--- src/rtl/mips_multicycle_ctrl.sv ---
// Multicycle MIPS control FSM: sequences fetch/decode/execute/memory/writeback
// and decodes the latched opcode/funct into datapath selects and write strobes.
module mips_multicycle_ctrl #(
   parameter int unsigned MEM_TIMEOUT = 15,
   parameter int unsigned CNT_W       = 8
) (
   input  logic       Clk,
   input  logic       Reset,
   input  logic [5:0] Opcode,
   input  logic [5:0] Funct,
   input  logic       Zero,
   input  logic       MemReady,
   output logic [3:0] State,
   output logic [3:0] AluOp,
   output logic       AluSrcA,
   output logic [1:0] AluSrcB,
   output logic [1:0] ImmedSel,
   output logic       IorD,
   output logic       MemRead,
   output logic       MemWrite,
   output logic       IRWrite,
   output logic       PCWrite,
   output logic       RegWrite,
   output logic [1:0] PCSource,
   output logic [1:0] RegDst,
   output logic       MemtoReg,
   output logic       Fault
);

   localparam int unsigned OP_W  = 6;
   localparam int unsigned ALU_W = 4;
   localparam int unsigned ST_W  = 4;

   localparam logic [OP_W-1:0] OP_RTYPE = 6'h00;
   localparam logic [OP_W-1:0] OP_J     = 6'h02;
   localparam logic [OP_W-1:0] OP_JAL   = 6'h03;
   localparam logic [OP_W-1:0] OP_BEQ   = 6'h04;
   localparam logic [OP_W-1:0] OP_BNE   = 6'h05;
   localparam logic [OP_W-1:0] OP_ADDI  = 6'h08;
   localparam logic [OP_W-1:0] OP_SLTI  = 6'h0A;
   localparam logic [OP_W-1:0] OP_ANDI  = 6'h0C;
   localparam logic [OP_W-1:0] OP_ORI   = 6'h0D;
   localparam logic [OP_W-1:0] OP_LUI   = 6'h0F;
   localparam logic [OP_W-1:0] OP_LW    = 6'h23;
   localparam logic [OP_W-1:0] OP_SW    = 6'h2B;

   localparam logic [ALU_W-1:0] ALU_ADD = 4'd0;
   localparam logic [ALU_W-1:0] ALU_SUB = 4'd1;
   localparam logic [ALU_W-1:0] ALU_AND = 4'd2;
   localparam logic [ALU_W-1:0] ALU_OR  = 4'd3;
   localparam logic [ALU_W-1:0] ALU_XOR = 4'd4;
   localparam logic [ALU_W-1:0] ALU_NOR = 4'd5;
   localparam logic [ALU_W-1:0] ALU_SLT = 4'd6;
   localparam logic [ALU_W-1:0] ALU_SLL = 4'd7;
   localparam logic [ALU_W-1:0] ALU_SRL = 4'd8;
   localparam logic [ALU_W-1:0] ALU_LUI = 4'd9;

   typedef enum logic [ST_W-1:0] {
      S_FETCH    = 4'd0,
      S_DECODE   = 4'd1,
      S_MEMADDR  = 4'd2,
      S_MEMREAD  = 4'd3,
      S_MEMWB    = 4'd4,
      S_MEMWRITE = 4'd5,
      S_EXEC_R   = 4'd6,
      S_RWB      = 4'd7,
      S_BRANCH   = 4'd8,
      S_JUMP     = 4'd9,
      S_JAL      = 4'd10,
      S_EXEC_I   = 4'd11,
      S_IWB      = 4'd12,
      S_FAULT    = 4'd15
   } state_e;

   state_e           state_q, state_d;
   logic [CNT_W-1:0] cnt_q, cnt_d;
   logic             fault_q;
   logic             mem_wait;
   logic             mem_rd, mem_wr, ir_wr, pc_wr, reg_wr;

   // State, wait counter and sticky fault flag
   always_ff @(posedge Clk) begin
      if (Reset) begin
         state_q <= S_FETCH;
         cnt_q   <= '0;
         fault_q <= 1'b0;
      end else begin
         state_q <= state_d;
         cnt_q   <= cnt_d;
         fault_q <= fault_q | (state_d == S_FAULT);
      end
   end

   // Next-state and datapath control decode
   always_comb begin
      state_d  = state_q;
      cnt_d    = '0;
      mem_wait = 1'b0;
      AluOp    = ALU_ADD;
      AluSrcA  = 1'b0;
      AluSrcB  = 2'd0;
      ImmedSel = 2'd0;
      IorD     = 1'b0;
      mem_rd   = 1'b0;
      mem_wr   = 1'b0;
      ir_wr    = 1'b0;
      pc_wr    = 1'b0;
      reg_wr   = 1'b0;
      PCSource = 2'd0;
      RegDst   = 2'd0;
      MemtoReg = 1'b0;

      case (state_q)
         S_FETCH: begin
            mem_rd   = 1'b1;
            AluSrcB  = 2'd1;
            mem_wait = 1'b1;
            if (MemReady) begin
               ir_wr   = 1'b1;
               pc_wr   = 1'b1;
               state_d = S_DECODE;
            end
         end
         S_DECODE: begin
            AluSrcB  = 2'd2;
            ImmedSel = 2'd2;
            case (Opcode)
               OP_RTYPE:                                   state_d = S_EXEC_R;
               OP_LW, OP_SW:                               state_d = S_MEMADDR;
               OP_BEQ, OP_BNE:                             state_d = S_BRANCH;
               OP_J:                                       state_d = S_JUMP;
               OP_JAL:                                     state_d = S_JAL;
               OP_ADDI, OP_SLTI, OP_ANDI, OP_ORI, OP_LUI:  state_d = S_EXEC_I;
               default:                                    state_d = S_FAULT;
            endcase
         end
         S_MEMADDR: begin
            AluSrcA = 1'b1;
            AluSrcB = 2'd2;
            state_d = (Opcode == OP_LW) ? S_MEMREAD : S_MEMWRITE;
         end
         S_MEMREAD: begin
            mem_rd   = 1'b1;
            IorD     = 1'b1;
            mem_wait = 1'b1;
            if (MemReady) state_d = S_MEMWB;
         end
         S_MEMWB: begin
            reg_wr   = 1'b1;
            MemtoReg = 1'b1;
            state_d  = S_FETCH;
         end
         S_MEMWRITE: begin
            mem_wr   = 1'b1;
            IorD     = 1'b1;
            mem_wait = 1'b1;
            if (MemReady) state_d = S_FETCH;
         end
         S_EXEC_R: begin
            AluSrcA = 1'b1;
            state_d = S_RWB;
            case (Funct)
               6'h20, 6'h21: AluOp = ALU_ADD;
               6'h22, 6'h23: AluOp = ALU_SUB;
               6'h24:        AluOp = ALU_AND;
               6'h25:        AluOp = ALU_OR;
               6'h26:        AluOp = ALU_XOR;
               6'h27:        AluOp = ALU_NOR;
               6'h2A:        AluOp = ALU_SLT;
               6'h00:        AluOp = ALU_SLL;
               6'h02:        AluOp = ALU_SRL;
               default:      state_d = S_FAULT;
            endcase
         end
         S_RWB: begin
            reg_wr  = 1'b1;
            RegDst  = 2'd1;
            state_d = S_FETCH;
         end
         S_BRANCH: begin
            AluSrcA  = 1'b1;
            AluOp    = ALU_SUB;
            PCSource = 2'd1;
            pc_wr    = (Opcode == OP_BEQ) ? Zero : ~Zero;
            state_d  = S_FETCH;
         end
         S_JUMP: begin
            PCSource = 2'd2;
            pc_wr    = 1'b1;
            state_d  = S_FETCH;
         end
         S_JAL: begin
            reg_wr   = 1'b1;
            RegDst   = 2'd2;
            PCSource = 2'd2;
            pc_wr    = 1'b1;
            state_d  = S_FETCH;
         end
         S_EXEC_I: begin
            AluSrcA = 1'b1;
            AluSrcB = 2'd2;
            state_d = S_IWB;
            case (Opcode)
               OP_ADDI: AluOp = ALU_ADD;
               OP_SLTI: AluOp = ALU_SLT;
               OP_ANDI: begin AluOp = ALU_AND; ImmedSel = 2'd1; end
               OP_ORI:  begin AluOp = ALU_OR;  ImmedSel = 2'd1; end
               OP_LUI:  begin AluOp = ALU_LUI; ImmedSel = 2'd3; end
               default: state_d = S_FAULT;
            endcase
         end
         S_IWB: begin
            reg_wr  = 1'b1;
            state_d = S_FETCH;
         end
         S_FAULT: state_d = S_FAULT;
         default: state_d = S_FAULT;
      endcase

      // A completing access wins over the timeout on the same cycle
      if (mem_wait && !MemReady) begin
         if (cnt_q == CNT_W'(MEM_TIMEOUT - 1)) begin
            state_d = S_FAULT;
         end else begin
            cnt_d = cnt_q + CNT_W'(1);
         end
      end
   end

   // Strobes are suppressed while reset is held so an interrupted access issues nothing
   assign MemRead  = mem_rd & ~Reset;
   assign MemWrite = mem_wr & ~Reset;
   assign IRWrite  = ir_wr  & ~Reset;
   assign PCWrite  = pc_wr  & ~Reset;
   assign RegWrite = reg_wr & ~Reset;
   assign State    = state_q;
   assign Fault    = fault_q;

endmodule

--- config.mk ---
export PLATFORM = ihp-sg13g2
export DESIGN_NAME = mips_multicycle_ctrl
export DESIGN_NICKNAME = d
export VERILOG_FILES = /design/src/rtl/mips_multicycle_ctrl.sv
export SDC_FILE = /design/constraint.sdc
export NUM_CORES = 1
export LEC_CHECK = 0
export BUFFER_PORTS_ARGS = -buffer_cell sg13g2_buf_2
export CAP_MARGIN = 10
export CORE_MARGIN = 35
export CORE_UTILIZATION = 34
export CTS_CLUSTER_DIAMETER = 80
export DETAILED_ROUTE_END_ITERATION = 16
export PLACE_DENSITY = 0.65
export SYNTH_ARGS = -nofsm -noshare
export SYNTH_HDL_FRONTEND = slang
export SYNTH_SLANG_ARGS = --single-unit
--- constraint.sdc ---
create_clock -name Clk -period 1 [get_ports Clk]
set_input_delay 0.15 -clock Clk [delete_from_list [all_inputs] [get_ports Clk]]
set_output_delay 0.15 -clock Clk [all_outputs]
set_load 0.005 [all_outputs]
== Yosys cells after proc, flatten, opt, wreduce, memory -nomap -nowiden ==
Cells that the tools add are included.

* Add/sub/neg operators: 1
* Equality and inequality tests: 35
* Bitwise gates (word level): 9
* Reductions and logical operators: 20
* Mux-type cells: 29

{| class="wikitable"
|+ Operators with widths
! operator !! number
|-
| == test 6 bit, second input constant || 11
|-
| case mux 4 bit (8 select lines) || 2
|-
| == test 6 x 4 -> 1 bit, second input constant || 5
|-
| == test 4 bit, second input constant || 6
|-
| 2-to-1 mux 4 bit || 6
|-
| case mux 4 bit (6 select lines) || 1
|-
| case mux 2 bit (2 select lines) || 5
|-
| == test 6 x 2 -> 1 bit, second input constant || 3
|-
| == test 4 x 3 -> 1 bit, second input constant || 4
|-
| case mux 4 bit (4 select lines) || 1
|-
| OR reduction 2 bit || 7
|-
| == test 6 x 3 -> 1 bit, second input constant || 2
|-
| logical NOT 6 bit || 2
|-
| case mux 4 bit (3 select lines) || 1
|-
| OR reduction 11 bit || 1
|-
| 2-to-1 mux 1 bit || 10
|-
| OR reduction 3 bit || 3
|-
| adder 8 x 1 -> 8 bit, second input constant || 1
|-
| == test 4 x 2 -> 1 bit, second input constant || 2
|-
| == test 8 x 4 -> 1 bit, second input constant || 1
|-
| OR reduction 4 bit || 2
|-
| OR reduction 6 bit || 1
|-
| bitwise AND 1 bit || 5
|-
| OR reduction 5 bit || 1
|-
| other kinds (9) || 11
|}

* Input bits: 16
* Register bits after elaboration: 13

== Depth between registers and ports, before layout ==
Gate-level depths: netlist of the first run.

* Word-level depth: 8
* Gate-level depth with buffers: 8
* Mapped depth without buffers: 6

== Worst setup path before layout of the first run ==
Ideal clock, no wire load.

* Path kind: register to register
* From: reg state_q[1] (netlist: State[1])
* To: reg fault_q (netlist: Fault)
* Arrival: 0.887 ns
* Stages on the path, launching flop included: 8
* Clock period less this slack: 1.014 ns
* Data required time: 0.873 ns
* Path buffers: 1
* Slack: -0.014 ns
* Cell sequence: dfrbpq_1 buf_8 xor2_1 a21oi_2 or4_1 nand3_1 o21ai_1 o21ai_1

* Word-level cells in the longest chain between the ends: 7
* Elaborated cells on any way between the ends: 25
* Classes of those cells: eq/ne (13); mux (7); bitwise (1); reduce/logical (4)

{| class="wikitable"
|+ Ends and longest elaborated chain
! element !! RTL line !! RTL
|-
| start: declaration || 75 || <nowiki>state_e state_q, state_d;</nowiki>
|-
| start signal: assignment || 88 || <nowiki>state_q <= state_d;</nowiki>
|-
| == test 4 bit, or another cell as far along || 113 || <nowiki>case (state_q)</nowiki>
|-
| OR reduction 6 bit (no source line) or OR reduction 3 bit (tied branches) || n/a ||
|-
| case mux 4 bit (8 select lines) or 2-to-1 mux 1 bit (tied branches) || 113 ||
|-
| 2-to-1 mux 4 bit or logical AND 1 bit (tied branches) || 222, 221 ||
|-
| 2-to-1 mux 4 bit (*) || 221 || <nowiki>if (mem_wait && !MemReady) begin</nowiki>
|-
| == test 4 bit (*) || 90 || <nowiki>fault_q <= fault_q | (state_d == S_FAULT);</nowiki>
|-
| bitwise OR 1 bit (*) || 90 ||
|-
| end signal: assignment || 90 ||
|-
| end: declaration || 77 || <nowiki>logic fault_q;</nowiki>
|}

Every way passes the cells marked *; elsewhere a longest branch is shown, timed or not.
A chain may end at the register's enable or synchronous reset.

== Worst setup path after layout of the first run ==
* From: reg state_q[1] (netlist: State[1])
* To: out ImmedSel[1]

* Word-level cells in the longest chain between the ends: 2
* Elaborated cells on any way between the ends: 3
* Classes of those cells: eq/ne (2); mux (1)

{| class="wikitable"
|+ Ends and longest elaborated chain
! element !! RTL line !! RTL
|-
| == test 4 bit or == test 4 x 1 -> 1 bit (tied branches) || 113 ||
|-
| case mux 2 bit (2 select lines) (*) || 113 ||
|-
| end: declaration || 17 || <nowiki>output logic [1:0] ImmedSel,</nowiki>
|}

Marks and branches as above.

==> impl_metrics.tcl, run 1 <==
set metrics [dict create \
    place_ws_ps -134 \
    grt_use_total_pct 3.87 \
    io_buffers 40 \
    synth.largest_area_cell "dfrbpq_1" \
    ys_types 32 \
    drt_iter0_drc 106 \
    die_area_um2 23700 \
    slew_headroom_pct 92.5 \
    hold_viol_final 0 \
    min_period_ps 1260 \
    critical_path_class "register to output pin" \
    cts_tree "built" \
    synth_area_leaders "dfrbpq_1, nor2_1, o21ai_1" \
    crit_slowest_cell "dfrbpq_2" \
    die_width_um 154 \
    netlist_area_um2 2390 \
    grt_pass1_vias 1696 \
    ctsHoldBuffers 0 \
    hold_path.class "primary input to register" \
    io_pins 41 \
    tightestPinTransition_ps 189 \
    nNetsFinal 356 \
    wl_per_cell_um 21.8 \
    grt.busiest_layer "Metal2" \
    vias_per_cell 5.30 \
    placedCellCount 316 \
    arrival_ps 1110 \
    clk_latency_ps 180 \
    cp.required_ps 850 \
    hpwl_mm 5.70 \
    syn-instance-count 195 \
    ir_worst_vdd_mv 8.85 \
    area_growth_pct 59.5 \
    synth.most_common_cell "nor2_1" \
    crit_chain "buf_1, buf_2, nand2b_2, or3_1, buf_1, o21ai_1, buf_2" \
    synth_top_area_share_pct 26.7 \
    cts.path.max_buffers 2 \
    core_area_um2 6630 \
    initial_core_util_pct 36.0 \
    grt_max_degree 9 \
    grt_util_metal3_pct 6.31 \
    final_cells 339 \
    finalPower_w 0.00295 \
    syn_avg_cell_area_um2 12.2 \
    violations "setup timing" \
    n_tap_cell 0 \
    grt-ovfl-total 0 \
    setup_viol 31 \
    root_buffer "buf_4" \
    powerDensity_nw_per_um2 775 \
    first_pass_iters 4 \
    grt_pass1_wl_mm 10.6 \
    cts_buffers 3 \
    finalWirelength_mm 7.39 \
    maxCapViolCount 0 \
    whs_ps 188 \
    htree_num_levels 1 \
    slew_violations 0 \
    cts.sinks 13 \
    drive_above_1_share_pct 31.0 \
    drcViolationCount 0 \
    use_metal2_pct 9.50 \
    leakage_nw 192 \
    clk_pin_slew_ps 50 \
    netlist_top_cells_count "nor2_1, o21ai_1, a21oi_1" \
    ys.flop_type "dfrbpq_1" \
    die_h_um 154 \
    crit_path_start_kind "register" \
    fin_ws_ps -260 \
    min_period_over_period_pct 126 \
    crit_path_end_kind "output pin" \
    fanout_violations 0 \
    metal4_usage_pct 0 \
    antenna_left 0 \
    gp_congestion 0.516 \
    yosysSeqAreaShare_pct 26.7 \
    grt_setup_unrepaired "true" \
    synth_seq_cells 13 \
    status "finished, violations left" \
    antenna_cells 0 \
    fmax_ghz 0.794 \
    cpPeakStageDelay_ps 200 \
    yosysWarningCount 1 \
    crit_fanout 4 \
    grt_antenna_before_repair 0 \
    fp-row-count 21 \
    finalClockSkew_ps 5.78 \
    via_count 1798 \
]
-- cell usage in the layout (no fill, tap or decap), drive strengths merged, types with 3 or more instances in the layout --
cell type,n
nor3,11
and2,4
xor2,6
buf,141
dfrbpq,13
nand3b,3
o21ai,19
nand2b,14
xnor2,4
nand3,8
nor2b,6
inv,10
nand2,10
tiehi,13
or2,5
nor2,31
or4,3
nor4,9
nand4,4
a21oi,15
-- critical path: cells and delay by family, from the launching register on --
kind	cells	cell delay [ps]
flops	1	200
buf+inv	4	360
simple gates	2	330
compound gates	1	40
-- state kept, by name, summed over array words and instances, names as in the netlist --
name / flops
cnt_q: 8
Fault: 1
State: 4
-- logic make-up (layout without fill, tap and decap cells) --
family	after synthesis	after routing	share of synthesized area, %
AO/OA/AOI/OAI	39	39	15.9
XOR/XNOR	10	10	6.08
buffers and inverters	19	151	7.22
flip-flops	13	13	26.7
multiplexers	2	2	1.52
other	1	13	0.304
AND/OR/NAND/NOR	111	111	42.3
-- layer usage --
metal / vias to the layer above / routed length (µm)
Metal5: - / 0
Metal4: 0 / 110
Metal1: 964 / -
Metal2: 812 / 4110
Metal3: 22 / 3170
-- worst paths after layout --
path	startpoint	endpoint	slack [ps]	cells past startpoint
worst min-delay path	Reset	State[1]	190	2
worst max-delay path	State[1]	ImmedSel[1]	-260	7
worst min register to register	Fault	Fault	310	2
worst max register to register	State[1]	State[1]	-230	10
-- layout make-up --
| class | count | area, µm² |
|---|---|---|
| repair buffers | 138 | 1240 |
| flip-flops and latches | 13 | 644 |
| tie cells | 13 | 94.3 |
| fillers | 409 | 2820 |
| clock buffers | 3 | 43.5 |
| multi-input cells | 162 | 1740 |
| inverters | 9 | 49.0 |
| clock inverters | 1 | 5.44 |
-- power breakdown --
| part | switching, W | internal, W |
|---|---|---|
| Combinational | 0.000875 | 0.000977 |
| Clock | 0.000113 | 0.000114 |
| Sequential | 0.0000536 | 0.000817 |
-- per-stage QoR --
| step | area, µm² | utilization, % | TNS, ps |
|---|---|---|---|
| 2_1_floorplan | 2480 | - | 0 |
| 3_3_place_gp | 3310 | 49.9 | -1080 |
| 3_5_place_dp | 3310 | 49.9 | -1400 |
| 4_1_cts | 3650 | 55.0 | -4560 |
| 5_1_grt | 3810 | 57.4 | -7440 |
| 6_report | 3810 | 57.4 | -5440 |
-- what timing repair did --
item / 4_1_cts / 5_1_grt
setup buffers: 16 / 9
setup endpoints to repair: 32 / 33
resized for setup: 38 / 23
pin swaps: 13 / 18
No activity file was read; power rests on OpenSTA's default activity.
==> run 2: changes to the inputs <==
--- a/config.mk
+++ b/config.mk
@@ -11,6 +11,7 @@
 export CORE_UTILIZATION = 34
 export CTS_CLUSTER_DIAMETER = 80
 export DETAILED_ROUTE_END_ITERATION = 16
+export MAX_ROUTING_LAYER = Metal4
 export PLACE_DENSITY = 0.65
 export SYNTH_ARGS = -nofsm -noshare
 export SYNTH_HDL_FRONTEND = slang
==> run 2 against run 1 <==
Against the previous run:
- the flow still finishes with violations (setup timing)
- cell area unchanged
- clock power about the same
- die area unchanged
- global-route usage up 1.5 points
==> impl_metrics.tcl, run 2 (synthesis gave the netlist of run 1 again) <==
set metrics [dict create \
    cts.path.max_buffers 2 \
    wl_per_cell_um 21.7 \
    hold_path.class "primary input to register" \
    io_pins 41 \
    cts.sinks 13 \
    rr_startpoint "State[1]" \
    fmax_ghz 0.795 \
    die_width_um 154 \
    antenna_cells 0 \
    ir_worst_vdd_mv 8.86 \
    hold_viol_final 0 \
    gp_congestion 0.638 \
    setup_viol 31 \
    nNetsFinal 356 \
    crit_fanout 4 \
    tightestPinTransition_ps 183 \
    multi_input_area_um2 1740 \
    fin_ws_ps -258 \
    maxCapViolCount 0 \
    via_count 1793 \
    min_period_ps 1260 \
    die_h_um 154 \
    fillers 409 \
    setup.worst_path.start "State[1]" \
    cts_tree "built" \
    grt_pass1_wl_mm 10.7 \
    cts_buffers 3 \
    hpwl_mm 5.70 \
    arrival_ps 1110 \
    crit_path_start_kind "register" \
    io_buffers 40 \
    root_buffer "buf_4" \
    finalWirelength_mm 7.37 \
    fp-row-count 21 \
    clk_latency_ps 180 \
    tns_ps -5350 \
    finalPower_w 0.00295 \
    fin_util_pct 57.4 \
    grt_max_degree 9 \
    grt_setup_unrepaired "true" \
    antenna_left 0 \
    fanout_violations 0 \
    grt_pass1_vias 1712 \
    final_cells 339 \
    grt_use_total_pct 5.33 \
    n_tap_cell 0 \
    largest-register "cnt_q" \
    cp.required_ps 850 \
    first_pass_iters 4 \
    critPathBufInv 4 \
    violations "setup timing" \
    vias_per_cell 5.29 \
    core_area_um2 6630 \
    grt_antenna_before_repair 0 \
    powerDensity_nw_per_um2 774 \
    placedCellCount 316 \
    seqCellArea_um2 644 \
    crit_path_end_kind "output pin" \
    drive_above_1_share_pct 31.0 \
    initial_core_util_pct 36.0 \
    largest_reg_flops 8 \
    drcViolationCount 0 \
    slew_headroom_pct 92.7 \
    area_growth_pct 59.5 \
    grt-ovfl-total 0 \
    cpPeakStageDelay_ps 200 \
    min_period_over_period_pct 126 \
    crit_slowest_cell "dfrbpq_2" \
    status "finished, violations left" \
    leakage_nw 192 \
    htree_num_levels 1 \
    clk_pin_slew_ps 50 \
    finalClockSkew_ps 6.05 \
    crit_chain "buf_1, buf_2, nand2b_2, or3_1, buf_1, o21ai_1, buf_2" \
    critical_path_class "register to output pin" \
    cp_top_family "buffers and inverters" \
    slew_violations 0 \
    final_cell_mix "buf_1, buf_2, nor2_1, o21ai_1, tiehi" \
    drt_iter0_drc 109 \
    layout_commonest_cell "buf_1" \
    die_area_um2 23700 \
    hold_start "Reset" \
]
==> run 2: path summary, 6_finish.rpt <==
kind,to,slack [ps],depth (start not counted)
worst max-delay path,ImmedSel[1],-260,7
worst min-delay path,State[1],180,2
worst max register to register,Fault,-230,8
worst min register to register,Fault,310,2
==> run 2: power by group <==
group / internal (W) / switching [W]
Combinational: 0.000977 / 0.000874
Clock: 0.000114 / 0.000113
Sequential: 0.000817 / 0.0000532
==> run 2: repair_timing <==
action                                  4_1_cts  5_1_grt
hold buffers                                  0        0
resized for setup                            38       23
pin swaps                                    13       18
endpoints found under the setup margin       32       33
setup buffers                                16        9
endpoints found under the hold margin         0        0
==> run 2: metal layers <==
| metal | part of all wire (%) | vias to the layer above | global-route usage, % | wire [µm] |
|---|---|---|---|---|
| Metal3 | 43 | 29 | 6.30 | 3150 |
| Metal2 | 55 | 797 | 9.45 | 4070 |
| Metal4 | 1.9 | 0 | 0 | 141 |
| Metal1 | - | 967 | - | - |
| Metal5 | 0 | - | - | 0 |
==> run 2: final cells by class <==
type	instances	share of cell area, %
Clock buffer	3	1.14
Multi-Input combinational cell	162	45.6
Timing Repair Buffer	138	32.4
Sequential cell	13	16.9
Clock inverter	1	0.143
Inverter	9	1.29
Tie cell	13	2.48
==> run 2: per-stage QoR <==
stage | area (µm²) | setup slack, ps | hold slack (ps)
2_1_floorplan | 2480 | 1.54 | 206
3_3_place_gp | 3310 | -146 | 286
3_5_place_dp | 3310 | -134 | 294
4_1_cts | 3650 | -226 | 172
5_1_grt | 3810 | -324 | 184
6_report | 3810 | -258 | 182
